<file path="src/rtl/uart_pkg.sv">
// ============================================================================
// Module : uart_pkg
// Brief  : Shared types and constants for the parametrised UART receiver.
// Rev    : 1.0  initial release
// ============================================================================
`default_nettype none

package uart_pkg;

  typedef enum logic [2:0] {
    IDLE       = 3'd0,
    START      = 3'd1,
    DATA       = 3'd2,
    PARITY     = 3'd3,
    STOP       = 3'd4,
    BREAK_WAIT = 3'd5
  } uart_state_e;

  localparam int DEFAULT_CLKS_PER_BIT = 40;

  localparam logic PAR_EVEN = 1'b0;
  localparam logic PAR_ODD  = 1'b1;

  function automatic logic maj3(input logic a, input logic b, input logic c);
    return (a & b) | (a & c) | (b & c);
  endfunction

endpackage

`default_nettype wire

</file>
<file path="src/rtl/uart_sync2.sv">
// ============================================================================
// Module : uart_sync2
// Brief  : Two-flop synchroniser for an idle-high asynchronous input.
// Rev    : 1.0  initial release
// ============================================================================
`default_nettype none

module uart_sync2 (
  input  logic clk,
  input  logic reset,
  input  logic d,
  output logic q
);

  logic r_meta;
  logic r_sync;

  always_ff @(posedge clk or posedge reset) begin
    if (reset) begin
      r_meta <= 1'b1;
      r_sync <= 1'b1;
    end else begin
      r_meta <= d;
      r_sync <= r_meta;
    end
  end

  assign q = r_sync;

endmodule

`default_nettype wire

</file>
<file path="src/rtl/uart_rx_param.sv">
// ============================================================================
// Module : uart_rx_param
// Brief  : Parametrised UART receiver (5..9 data bits, optional parity,
//          1 or 2 stop bits) with parity/framing error reporting.
//          Define UART_RX_MAJORITY_EN for 2-of-3 majority bit sampling.
// Rev    : 1.0  initial release
// ============================================================================
`default_nettype none

module uart_rx_param
  import uart_pkg::*;
#(
  parameter int CLKS_PER_BIT = DEFAULT_CLKS_PER_BIT,
  parameter int DATA_BITS    = 8,
  parameter int PARITY_EN    = 0,
  parameter int PARITY_ODD   = 0,
  parameter int STOP_BITS    = 1
) (
  input  logic                 clk,
  input  logic                 reset,
  input  logic                 Rx,
  output logic                 Rx_done_tick,
  output logic [DATA_BITS-1:0] dout,
  output logic                 parity_err,
  output logic                 frame_err
);

  localparam int c_cnt_w = $clog2(CLKS_PER_BIT);
  localparam int c_idx_w = $clog2(DATA_BITS);

  localparam logic [c_cnt_w-1:0] c_cnt_half  = c_cnt_w'((CLKS_PER_BIT - 1) / 2);
  localparam logic [c_cnt_w-1:0] c_cnt_last  = c_cnt_w'(CLKS_PER_BIT - 1);
  localparam logic [c_idx_w-1:0] c_idx_last  = c_idx_w'(DATA_BITS - 1);
  localparam logic               c_stop_last = 1'(STOP_BITS - 1);
  localparam logic               c_par_mode  = (PARITY_ODD != 0) ? PAR_ODD : PAR_EVEN;

  localparam logic [2:0] c_st_idle   = IDLE;
  localparam logic [2:0] c_st_start  = START;
  localparam logic [2:0] c_st_data   = DATA;
  localparam logic [2:0] c_st_parity = PARITY;
  localparam logic [2:0] c_st_stop   = STOP;
  localparam logic [2:0] c_st_break  = BREAK_WAIT;

  logic                 w_rx;
  logic                 w_sample_now;
  logic                 w_bit;
  logic                 w_sampling;
  logic [2:0]           r_state;
  logic [c_cnt_w-1:0]   r_cnt;
  logic [c_idx_w-1:0]   r_idx;
  logic                 r_stop_idx;
  logic [DATA_BITS-1:0] r_shreg;
  logic                 r_par_pend;
  logic                 r_frame_pend;

  uart_sync2 u_sync (
    .clk   (clk),
    .reset (reset),
    .d     (Rx),
    .q     (w_rx)
  );

  assign w_sampling = (r_state == c_st_data) || (r_state == c_st_parity) ||
                      (r_state == c_st_stop);

`ifdef UART_RX_MAJORITY_EN
  localparam logic [c_cnt_w-1:0] c_cnt_prev = c_cnt_w'(CLKS_PER_BIT - 2);

  logic r_maj_a;
  logic r_maj_b;
  logic r_vote_pend;

  // Third vote is the live sample one cycle after the nominal centre.
  always_ff @(posedge clk or posedge reset) begin
    if (reset) begin
      r_maj_a     <= 1'b1;
      r_maj_b     <= 1'b1;
      r_vote_pend <= 1'b0;
    end else begin
      if (r_cnt == c_cnt_prev) r_maj_a <= w_rx;
      if (r_cnt == c_cnt_last) r_maj_b <= w_rx;
      r_vote_pend <= w_sampling && (r_cnt == c_cnt_last) && !r_vote_pend;
    end
  end

  assign w_sample_now = r_vote_pend;
  assign w_bit        = maj3(r_maj_a, r_maj_b, w_rx);
`else
  assign w_sample_now = (r_cnt == c_cnt_last);
  assign w_bit        = w_rx;
`endif

  always_ff @(posedge clk or posedge reset) begin
    if (reset) begin
      r_state      <= c_st_idle;
      r_cnt        <= '0;
      r_idx        <= '0;
      r_stop_idx   <= 1'b0;
      r_shreg      <= '0;
      r_par_pend   <= 1'b0;
      r_frame_pend <= 1'b0;
      Rx_done_tick <= 1'b0;
      dout         <= '0;
      parity_err   <= 1'b0;
      frame_err    <= 1'b0;
    end else begin
      Rx_done_tick <= 1'b0;
      case (r_state)
        c_st_idle: begin
          r_cnt      <= '0;
          r_idx      <= '0;
          r_stop_idx <= 1'b0;
          if (!w_rx) r_state <= c_st_start;
        end
        c_st_start: begin
          if (r_cnt == c_cnt_half) begin
            r_cnt <= '0;
            if (!w_rx) begin
              r_state      <= c_st_data;
              r_shreg      <= '0;
              r_idx        <= '0;
              r_par_pend   <= 1'b0;
              r_frame_pend <= 1'b0;
            end else begin
              r_state <= c_st_idle;
            end
          end else begin
            r_cnt <= r_cnt + c_cnt_w'(1);
          end
        end
        c_st_data: begin
          if (w_sample_now) begin
            r_cnt          <= '0;
            r_shreg[r_idx] <= w_bit;
            if (r_idx == c_idx_last) begin
              r_idx      <= '0;
              r_stop_idx <= 1'b0;
              r_state    <= (PARITY_EN != 0) ? c_st_parity : c_st_stop;
            end else begin
              r_idx <= r_idx + c_idx_w'(1);
            end
          end else begin
            r_cnt <= r_cnt + c_cnt_w'(1);
          end
        end
        c_st_parity: begin
          if (w_sample_now) begin
            r_cnt      <= '0;
            r_par_pend <= w_bit ^ (^r_shreg) ^ c_par_mode;
            r_state    <= c_st_stop;
          end else begin
            r_cnt <= r_cnt + c_cnt_w'(1);
          end
        end
        c_st_stop: begin
          if (w_sample_now) begin
            r_cnt <= '0;
            if (r_stop_idx == c_stop_last) begin
              Rx_done_tick <= 1'b1;
              dout         <= r_shreg;
              parity_err   <= (PARITY_EN != 0) ? r_par_pend : 1'b0;
              frame_err    <= r_frame_pend | ~w_bit;
              // A low stop bit usually means a break; wait for the line to idle.
              r_state      <= (r_frame_pend | ~w_bit) ? c_st_break : c_st_idle;
            end else begin
              r_stop_idx   <= r_stop_idx + 1'b1;
              r_frame_pend <= r_frame_pend | ~w_bit;
            end
          end else begin
            r_cnt <= r_cnt + c_cnt_w'(1);
          end
        end
        c_st_break: begin
          r_cnt <= '0;
          if (w_rx) r_state <= c_st_idle;
        end
        default: begin
          r_state <= c_st_idle;
          r_cnt   <= '0;
        end
      endcase
    end
  end

endmodule

`default_nettype wire

</file>
<file path="config.mk">
export PLATFORM = asap7
export DESIGN_NAME = uart_rx_param
export DESIGN_NICKNAME = d
export VERILOG_FILES = /design/src/rtl/uart_pkg.sv /design/src/rtl/uart_sync2.sv /design/src/rtl/uart_rx_param.sv
export SDC_FILE = /design/constraint.sdc
export NUM_CORES = 1
export LEC_CHECK = 0
export ABC_AREA = 1
export BUFFER_PORTS_ARGS = -buffer_cell BUFx2_ASAP7_75t_R
export CAP_MARGIN = 20
export CORE_ASPECT_RATIO = 1.25
export CORE_UTILIZATION = 42
export CORNER = TC
export DETAILED_ROUTE_END_ITERATION = 10
export GPL_TIMING_DRIVEN = 0
export PLACE_DENSITY = 0.65
export RECOVER_POWER = 50
export SETUP_SLACK_MARGIN = 40.0
export SYNTH_ARGS = -nofsm -noshare
export SYNTH_HDL_FRONTEND = slang
export SYNTH_SLANG_ARGS = --single-unit
</file>
<file path="constraint.sdc">
# times in ps, capacitances in fF
create_clock -name clk -period 230 [get_ports clk]
set_clock_uncertainty 5 [all_clocks]
set_input_delay 11.5 -clock clk [delete_from_list [all_inputs] [get_ports clk]]
set_output_delay 11.5 -clock clk [all_outputs]
set_load 2 [all_outputs]
</file>
==> key figures, run 1 <==
Drt
  – DRT iter0 DRCs: 6
  – WL final: 459 um
  – DRC: 0
  – Vias/cell: approximately 5.2
  – Initial DRT Pass Iterations: 2
  – Wire per inst: approximately 1.2 um
  – Post-route ant nets: 0
  – Vias: 1926

Die
  – IO Pins: 14
  – Die height: approximately 11 um
  – Core area: between 60 and 70 um2
  – Starting Density: 0.4346
  – Die area: about 110 um2
  – Row cnt: 34
  – Die extent in x: 9.552 um

Pwr
  – Power per cell area: roughly 21000 nW/um2
  – Static Leakage: 30.13 nW
  – P_sw: 0.4048 mW
  – Clock share of power: 0.142
  – Sw Ratio: 0.4754
  – Internal Pwr Total: roughly 0.45 mW
  – Peak VDD IR: approximately 5.8 mV
  – Sequential Power Share: 0.199
  – Gate power share: 0.660

STA
  – Hold Vio Cnt, Final: 0
  – Setup ws final: -29.68 ps
  – Final setup viols: 29
  – Unrepaired setup endpoints after global routing: yes
  – Slew Limit Fails: 0
  – Slew headroom: 0.6495
  – Min cycle time layout: roughly 260 ps
  – Post-Route Setup TNS: -591.3 ps
  – Max Freq: 3851 MHz
  – Worst-Margin Slew: 112.2 ps
  – Period Utilization, post-route: 1.129

Global routing
  – Largest net degree at the start of global routing: 34
  – GRT Util Overall: 0.05477
  – First-pass GRT wire length: a little under 800 um
  – Vias in the first global route: between 1500 and 2000
  – Overflow left after global routing: 0

Clock network
  – Clk root buf: BUFx2
  – Max Root-Sink Buffers: 2
  – CTS Buf Count: 5
  – TritonCTS clock tree: built
  – Clock Latency Late Sink: 52 ps
  – Clk sinks: 33
  – Reg clk slew, reported paths: 33 ps
  – H-tree depth: 2

Critical path
  – CP max stage cell: DFFASRHQNx1
  – Worst path arrival time: 294 ps
  – Worst setup EP type: flop
  – R2R depth: 7
  – Critical-path cell list: NOR2x2 > NAND2x2 > OAI21x1 > NAND2x2 > BUFx6f > OA21x2 > NOR2x1
  – Crit path required time: between 200 and 300 ps
  – Worst Setup SP: r_cnt[0]
  – Setup Crit Path Kind: flop to flop
  – RR Startpoint: r_cnt[0]
  – CP Launch Type: flop
  – Crit-path max cell delay: 76 ps
  – Critical path peak fanout: 5
  – Flop2flop setup slack: -30 ps
  – CP Buf/Inv Count: 1
  – Family with the most delay on the worst path: simple AND/OR/NAND/NOR gates
  – Reg2reg end: r_idx[0]
  – Most common cell on crit path: NAND2x2

Layout
  – Area grow syn2layout: 32.47%
  – NumNets Final: 303
  – Most frequent cells in the layout: 33 x DFFASRHQNx1, 33 x TIEHIx1, 31 x INVx1, 26 x BUFx2, 23 x BUFx3
  – Inserted Diodes: 0
  – Design Area, Final: 39.67 um2
  – Layout cell share with drive strength beyond 1: 0.3721

Synthesis
  – Yosys reg bits: 33
  – Post-synthesis compound-gate area fraction: 0.1373
  – Xor-xnor portion of the synthesized cell area: 0
  – Synth Cell Area: ~30 um2
  – Synth warn: 1
  – Post-synthesis simple-gate area fraction: 0.3564
  – Unique masters post-synth: 26
  – Syn avg cell area: about 0.14 um2
  – Adder-cell area share of the yosys netlist: 0
  – Main combinational cell family by area after synthesis: simple AND/OR/NAND/NOR gates
  – Sequential area share after synthesis: 0.4177
  – Cells after Synth: around 210

Placement
  – Input/output buffers: 12
  – Dpl cell area: between 30 and 40 um2
  – Detailed placement HPWL: about 310 um
  – RePlAce Congestion: about 0.50

Job
  – Max Cap Viol: 0

Run status
  – Outcome: finished, violations left
  – Failing checks: setup timing

Hold path
  – Hold crit path type: input port to asynchronous set/reset pin
## worst min-delay path, cell delays in order
cell and delay (ps):
BUFx2 15, BUFx2 17, BUFx2 17, INVx1 45
## worst max-delay path by stage
stage               cells past startpoint         end
floorplan                               7  r_shreg[0]
global placement                        8  r_shreg[0]
detailed placement                      8  r_shreg[1]
CTS                                     7  r_shreg[1]
global route                            7    r_idx[0]
finish                                  7    r_idx[0]
## final cells by class
cell class                      count  area [um2]
Tap cell                           68       1.983
Inverter                           39       1.983
Fill cell                         376       29.23
Multi-Input combinational cell    131       15.56
Timing Repair inverter              1     0.08748
Sequential cell                    33       12.51
Clock buffer                        8      0.8456
Buffer                              6      0.7436
Tie cell                           34       1.487
Timing Repair Buffer               49       4.476
## state kept, by name, indices dropped and copies added (netlist names)
name,count
Rx_done_tick,1
dout,8
frame_err,1
r_cnt,6
r_frame_pend,1
r_idx,3
r_shreg,8
r_state,3
u_sync.q,1
u_sync.r_meta,1
## cell usage after synthesis
library cell  instances  area (um2)
DFFASRHQNx1          33       12.51
INVx2                 2      0.1166
OA211x2               1      0.1166
BUFx6f                3      0.4374
NOR2x2                5      0.7290
AND4x1                1      0.1021
AND2x2                4      0.3499
NAND3x2               1      0.2916
NAND2x2              15       2.187
NOR3x1                3      0.4811
NAND3x1              10       1.604
AO21x1               10      0.8748
OA21x2                2      0.2041
INVx6                 2      0.2333
BUFx3                 2      0.1750
NOR3x2                1      0.2916
OAI21x1              19       2.216
TIEHIx1               1     0.04374
AND3x1               11      0.9623
INVx1                35       1.531
NOR2x1               27       2.362
OR3x1                 3      0.2624
AOI21x1               6      0.6998
BUFx2                 1     0.07290
TIELOx1               1     0.04374
NAND2x1              12       1.050
## logic make-up (layout without fill, tap and decap cells)
family,count (synthesis),in the layout
compound gates,38,38
flops,33,33
other cells,2,34
simple gates,93,93
buf+inv,45,103
## what timing repair did
item | in CTS | in global routing
setup endpoints to repair | 31 | 31
hold endpoints to repair | 1 | 13
setup buffers | 23 | 5
hold buffers | 4 | 2
pin swaps | 22 | 4
cloned | 2 | 0
gates resized for setup | 15 | 8
## power groups by stage
stage	clock network [mW]	registers [mW]	logic, mW
floorplan	0	0.176	0.385
global placement	0	0.177	0.415
detailed placement	0	0.178	0.416
CTS	0.123	0.168	0.528
global route	0.127	0.171	0.589
finish	0.121	0.169	0.562
## metrics by stage
| step | utilization | worst slack [ps] | std cells | hold WS (ps) | total power [mW] |
|---|---|---|---|---|---|
| finish | 0.5758 | -29.68 | 369 | 8.201 | 0.8516 |
| global route | 0.5758 | -37.03 | 369 | 11.83 | 0.8863 |
| CTS | 0.5559 | -29.66 | 360 | 15.24 | 0.8191 |
| detailed placement | 0.4975 | -38.40 | 323 | 12.09 | 0.5940 |
| global placement | 0.4975 | -38.06 | 323 | 11.86 | 0.5922 |
| floorplan | - | -22.74 | 243 | -3.876 | 0.5606 |
## per-layer routing
metal / global-route usage / wire length [um] / vias up
M1: - / - / 797
M7: 0 / 0 / -
M2: 0.1176 / 180 / 1078
M5: 0.01512 / 9 / 0
M4: 0.01721 / 21 / 12
M6: 0 / 0 / 0
M3: 0.1160 / 248 / 39
Power figures use the tool's default switching activity.
==> run 2, diff against run 1 <==
--- a/config.mk
+++ b/config.mk
@@ -15,6 +15,7 @@
 export GPL_TIMING_DRIVEN = 0
 export PLACE_DENSITY = 0.65
 export RECOVER_POWER = 50
+export REMOVE_ABC_BUFFERS = 1
 export SETUP_SLACK_MARGIN = 40.0
 export SYNTH_ARGS = -nofsm -noshare
 export SYNTH_HDL_FRONTEND = slang
==> key figures, run 2 (synthesized netlist as in run 1, its figures left out) <==
Run status
  – Outcome: finished, violations left
  – Failing checks: setup timing

Clock network
  – Clk root buf: BUFx2
  – CTS Buf Count: 5 (unchanged)
  – Clk sinks: 33 (unchanged)
  – Reg clk slew, reported paths: 30 ps (-3 ps)
  – Clock Latency Late Sink: 51 ps (about the same)
  – H-tree depth: 2 (unchanged)
  – Max Root-Sink Buffers: 2 (unchanged)
  – TritonCTS clock tree: built

Global routing
  – Overflow left after global routing: 0 (unchanged)
  – Vias in the first global route: 1951 (+11%)
  – First-pass GRT wire length: 838 um (+7.6%)
  – Largest net degree at the start of global routing: 34 (unchanged)
  – GRT Util Overall: 0.05890 (+0.004130)

Critical path
  – Flop2flop setup slack: -34 ps (-4 ps)
  – Worst path arrival time: 293 ps (about the same)
  – Critical path peak fanout: 6 (+1)
  – Worst setup EP type: flop
  – Reg2reg end: r_state[0]
  – Crit path required time: 259 ps (-5 ps)
  – Worst Setup SP: r_cnt[1]
  – R2R depth: 8 (+1)
  – CP Launch Type: flop
  – RR Startpoint: r_cnt[1]
  – Setup Crit Path Kind: flop to flop
  – End of the critical path: r_state[0]

STA
  – Period Utilization, post-route: 1.148 (+0.01858)
  – Final setup viols: 28 (-3.4%)
  – Worst-Margin Slew: 82.97 ps (-29.21 ps)
  – Min cycle time layout: 263.9 ps (+4.273 ps)
  – Slew headroom: 0.7407 (+0.09128)
  – Hold Vio Cnt, Final: 0 (unchanged)
  – Slew Limit Fails: 0 (unchanged)
  – Max Freq: 3789 MHz (-1.6%)
  – Unrepaired setup endpoints after global routing: yes
  – Setup ws final: -33.95 ps (-4.273 ps)
  – Final hold slack: 5.129 ps (-3.072 ps)

Placement
  – Detailed placement HPWL: 312.9 um (about the same)
  – RePlAce Congestion: 0.4994 (+0.28%)
  – Input/output buffers: 12 (unchanged)
  – Dpl ws: -72.27 ps (-33.87 ps)
  – Placed insts: 317 (-1.9%)
  – Dpl cell area: 33.52 um2 (-2.2%)

Drt
  – WL final: 488 um (+6.3%)
  – Post-route ant nets: 0 (unchanged)
  – Vias/cell: 5.350 (+2.5%)
  – Wire per inst: 1.315 um (+5.7%)
  – DRC: 0 (unchanged)
  – Vias: 1985 (+3.1%)
  – Initial DRT Pass Iterations: 2 (unchanged)
  – DRT iter0 DRCs: 18 (+12)

Hold path
  – Hold crit path type: input port to asynchronous set/reset pin

Job
  – Max Cap Viol: 0 (unchanged)

Die
  – IO Pins: 14 (unchanged)
  – Starting Density: 0.4346 (unchanged)
  – Core area: 68.91 um2 (unchanged)
  – Die extent in x: 9.552 um (unchanged)
  – Row cnt: 34 (unchanged)
  – Die height: 11.44 um (unchanged)
  – Die area: 109.3 um2 (unchanged)

Pwr
  – Peak VDD IR: 5.033 mV (-13%)
  – Static Leakage: 29.65 nW (-1.6%)
  – Total power: 0.7891 mW (-7.3%)
  – Power per cell area: 20050 nW/um2 (-6.6%)

Layout
  – Top flop regs: dout x8, r_shreg x8, r_cnt x6
  – Filler-free cell count of the finished design: 371 (+0.54%)
  – NumNets Final: 306 (+0.99%)
  – Design Area, Final: 39.35 um2 (-0.81%)
  – Most frequent cells in the layout: 33 x DFFASRHQNx1, 33 x TIEHIx1, 32 x INVx1, 31 x BUFx3, 27 x BUFx2
  – Layout cell share with drive strength beyond 1: 0.3630 (-0.009057)
  – Inserted Diodes: 0 (unchanged)
  – Area grow syn2layout: 31.40%
## run 2: cell count changes in the layout (fill, tap and decap cells not counted), sizes merged
cell,before,now
BUF,63,65
## run 2: layout make-up
type | instances | area (um2)
Timing Repair inverter | 1 | 0.08748
Fill cell | 368 | 29.55
Clock buffer | 7 | 0.6124
Inverter | 39 | 1.939
Sequential cell | 33 | 12.51
Tap cell | 68 | 1.983
Timing Repair Buffer | 58 | 5.118
Multi-Input combinational cell | 131 | 15.62
Tie cell | 34 | 1.487
## run 2: what timing repair did
item / CTS / global route
hold buffers: 3 / 4
endpoints found under the setup margin: 31 / 31
gates cloned: 1 / 1
hold endpoints to repair: 1 / 19
setup buffers: 34 / 2
resized for setup: 7 / 8
pin swaps: 14 / 16
## run 2: layer usage
| layer | up-vias | global-route usage | wire length, um |
|---|---|---|---|
| M3 | 66 | 0.1251 | 275 |
| M6 | 0 | 0 | 0 |
| M1 | 797 | - | - |
| M7 | - | 0 | 0 |
| M2 | 1109 | 0.1240 | 174 |
| M5 | 0 | 0.01890 | 13 |
| M4 | 13 | 0.01797 | 26 |
## run 2: worst min-delay path by stage
stage,to,slack (ps),depth (start not counted)
after floorplan,u_sync.r_meta,-4,0
after global placement,u_sync.r_meta,12,1
after detailed placement,u_sync.r_meta,12,1
after CTS,u_sync.r_meta,0.2,4
after global routing,frame_err,5,5
final,r_cnt[0],5,5
## run 2: worst max-delay path, cell delays in order (launching register included)
cell and delay, ps:
DFFASRHQNx1 72, NOR2x2 26, NAND2x2 17, OAI21x1 30, BUFx3 31, OAI21x1 9, BUFx3 26, NOR3x1 15
NOR2x1 13
## run 2: metrics by stage
step	setup TNS [ps]	util
floorplan	-979.4	-
global placement	-1556	0.4865
detailed placement	-1567	0.4865
CTS	-518.2	0.5508
global route	-786.0	0.5711
finish	-564.0	0.5711
## run 2: power breakdown
group / internal (mW) / leakage (nW) / switching, mW
logic: 0.205 / 24.1 / 0.320
registers: 0.151 / 4.92 / 0.0181
clock network: 0.0409 / 0.648 / 0.0545
total: 0.397 / 29.7 / 0.392
==> run 3, diff against run 2 <==
--- a/config.mk
+++ b/config.mk
@@ -9,11 +9,11 @@
 export BUFFER_PORTS_ARGS = -buffer_cell BUFx2_ASAP7_75t_R
 export CAP_MARGIN = 20
 export CORE_ASPECT_RATIO = 1.25
-export CORE_UTILIZATION = 42
+export CORE_UTILIZATION = 55
 export CORNER = TC
 export DETAILED_ROUTE_END_ITERATION = 10
 export GPL_TIMING_DRIVEN = 0
-export PLACE_DENSITY = 0.65
+export PLACE_DENSITY = 0.8
 export RECOVER_POWER = 50
 export REMOVE_ABC_BUFFERS = 1
 export SETUP_SLACK_MARGIN = 40.0
==> key figures, run 3 (synthesized netlist as in run 1, its figures left out) <==
Global routing
  – Vias in the first global route: 1910 (-2.1%)
  – Overflow left after global routing: 0 (unchanged)
  – First-pass GRT wire length: 888 um (+6.0%)
  – GRT Util Overall: 0.08063 (+0.02173)
  – Largest net degree at the start of global routing: 34 (unchanged)

Layout
  – Inserted Diodes: 0 (unchanged)
  – Filler-free cell count of the finished design: 366 (-1.3%)
  – NumNets Final: 308 (+0.65%)
  – Area grow syn2layout: 36.86%
  – Multi-input gate area: 16.64 um2 (+6.5%)
  – Top flop regs: dout x8, r_shreg x8, r_cnt x6
  – FILL cells: 226 (-39%)
  – Final core utilization: 0.7744 (+0.2033)
  – Most frequent cells in the layout: 33 x DFFASRHQNx1, 33 x TIEHIx1, 32 x BUFx3, 31 x INVx1
  – Area occupied by registers: 12.51 um2 (unchanged)
  – Layout cell share with drive strength beyond 1: 0.4052 (+0.04219)

Placement
  – Detailed placement HPWL: 298.9 um (-4.5%)
  – RePlAce Congestion: 0.4973 (-0.42%)
  – Dpl ws: -69.14 ps (+3.135 ps)
  – Input/output buffers: 12 (unchanged)
  – Placed insts: 309 (-2.5%)

Critical path
  – CP Buf/Inv Count: 1 (-1)
  – Reg2reg end: r_idx[2]
  – Crit path required time: 257 ps (-2 ps)
  – Critical path peak fanout: 5 (-1)
  – CP max stage cell: DFFASRHQNx1
  – Most common cell on crit path: NAND2x2
  – Worst path arrival time: 294 ps (about the same)
  – Worst setup EP type: flop
  – RR Startpoint: r_cnt[0]
  – Flop2flop setup slack: -37 ps (-3 ps)
  – Family with the most delay on the worst path: simple AND/OR/NAND/NOR gates
  – CP Launch Type: flop
  – Crit-path max cell delay: 75 ps (+3 ps)
  – R2R depth: 7 (-1)
  – Critical-path cell list: NOR2x2 > NAND2x2 > OAI21x1 > NAND2x2 > INVx4 > NAND2x2 > OAI21x1
  – Setup Crit Path Kind: flop to flop

Drt
  – M3 WL: 313 um (+14%)
  – DRT M2 WL: 193 um (+11%)
  – DRT iter0 DRCs: 11 (-7)
  – Wire per inst: 1.522 um (+16%)
  – WL M4: 40 um (+54%)
  – Post-route ant nets: 0 (unchanged)
  – Vias: 2101 (+5.8%)
  – DRC: 0 (unchanged)
  – WL final: 557 um (+14%)
  – Vias/cell: 5.740 (+7.3%)
  – Initial DRT Pass Iterations: 2 (unchanged)

Run status
  – Failing checks: setup timing
  – Outcome: finished, violations left

STA
  – Worst-Margin Slew: 282.7 ps (+199.7 ps)
  – Final setup viols: 30 (+7.1%)
  – Slew Limit Fails: 0 (unchanged)
  – Post-Route Setup TNS: -765.4 ps (-201.4 ps)
  – Max Freq: 3743 MHz (-1.2%)
  – Slew headroom: 0.1167 (-0.6240)
  – Period Utilization, post-route: 1.162 (+0.01395)
  – Min cycle time layout: 267.2 ps (+3.209 ps)
  – Hold Vio Cnt, Final: 0 (unchanged)
  – Final hold slack: 20.50 ps (+15.37 ps)
  – Unrepaired setup endpoints after global routing: yes
  – Setup ws final: -37.16 ps (-3.209 ps)

Die
  – Die extent in x: 8.599 um (-10%)
  – Row cnt: 30 (-12%)
  – Starting Density: 0.5658 (+0.1312)
  – Die height: 10.25 um (-10%)
  – Die area: 88.13 um2 (-19%)
  – IO Pins: 14 (unchanged)
  – Core area: 52.93 um2 (-23%)

Job
  – Max Cap Viol: 0 (unchanged)

Clock network
  – TritonCTS clock tree: built
  – Max Root-Sink Buffers: 2 (unchanged)
  – Clk sinks: 33 (unchanged)
  – CTS Buf Count: 5 (unchanged)
  – Clk root buf: BUFx2
  – H-tree depth: 2 (unchanged)
  – Reg clk slew, reported paths: 31 ps (about the same)
  – Clock Latency Late Sink: 52 ps (about the same)

Hold path
  – Hold Crit Depth: 5
  – Hold crit path type: input port to flop
  – Hold Crit Start: Rx
  – WHS Endpoint: u_sync.r_meta

Pwr
  – Power per cell area: 21610 nW/um2 (+7.8%)
  – Peak VDD IR: 5.705 mV (+13%)
  – Static Leakage: 32.72 nW (+10%)
## run 3: stage by stage
step	instance area [um2]	total power, mW
2_1_floorplan	30.66	0.5344
3_3_place_gp	33.29	0.5627
3_5_place_dp	33.29	0.5660
4_1_cts	39.16	0.8245
5_1_grt	40.98	0.9140
6_report	40.98	0.8858
## run 3: worst max path at each step
stage,start,end,slack [ps],cells past startpoint
after floorplan,r_state[2],r_shreg[0],-50,7
after global placement,r_state[2],r_shreg[5],-69,7
after detailed placement,r_state[2],r_shreg[3],-69,7
after CTS,r_state[2],r_shreg[7],-29,7
after global routing,r_state[2],r_idx[1],-42,8
final,r_cnt[0],r_idx[2],-37,7
## run 3: layout make-up
| class | instances | area share |
|---|---|---|
| Timing Repair Buffer | 60 | 0.1395 |
| Multi-Input combinational cell | 131 | 0.4059 |
| Clock buffer | 8 | 0.02063 |
| Timing Repair inverter | 1 | 0.002134 |
| Tie cell | 34 | 0.03629 |
| Sequential cell | 33 | 0.3052 |
| Inverter | 39 | 0.04767 |
| Tap cell | 60 | 0.04269 |
## run 3: worst reg2reg max path: cells and delay by family, from the launching register on
| kind | cells | stage delay (ps) |
|---|---|---|
| AOI/OAI and AO/OA | 2 | 52 |
| buffers and inverters | 1 | 28 |
| DFF | 1 | 75 |
| and+or+nand+nor | 4 | 89 |
## run 3: what timing repair did
action / CTS / global route
pin swaps: 29 / 19
endpoints found under the hold margin: 1 / 1
hold buffers: 3 / 1
resized for setup: 16 / 10
cloned: 1 / 0
setup buffers: 34 / 10
endpoints found under the setup margin: 31 / 31
## run 3: routing by layer
| metal | GRT usage | share of wire | up-vias |
|---|---|---|---|
| M7 | 0 | 0 | - |
| M6 | 0 | 0 | 0 |
| M5 | 0.02270 | 0.018 | 0 |
| M4 | 0.02053 | 0.072 | 12 |
| M3 | 0.1788 | 0.56 | 110 |
| M2 | 0.1683 | 0.35 | 1182 |
| M1 | - | - | 797 |
## run 3: where the power goes
part / switching, mW / internal (mW)
Sequential: 0.0208 / 0.151
Combinational: 0.363 / 0.231
Clock: 0.0569 / 0.0626
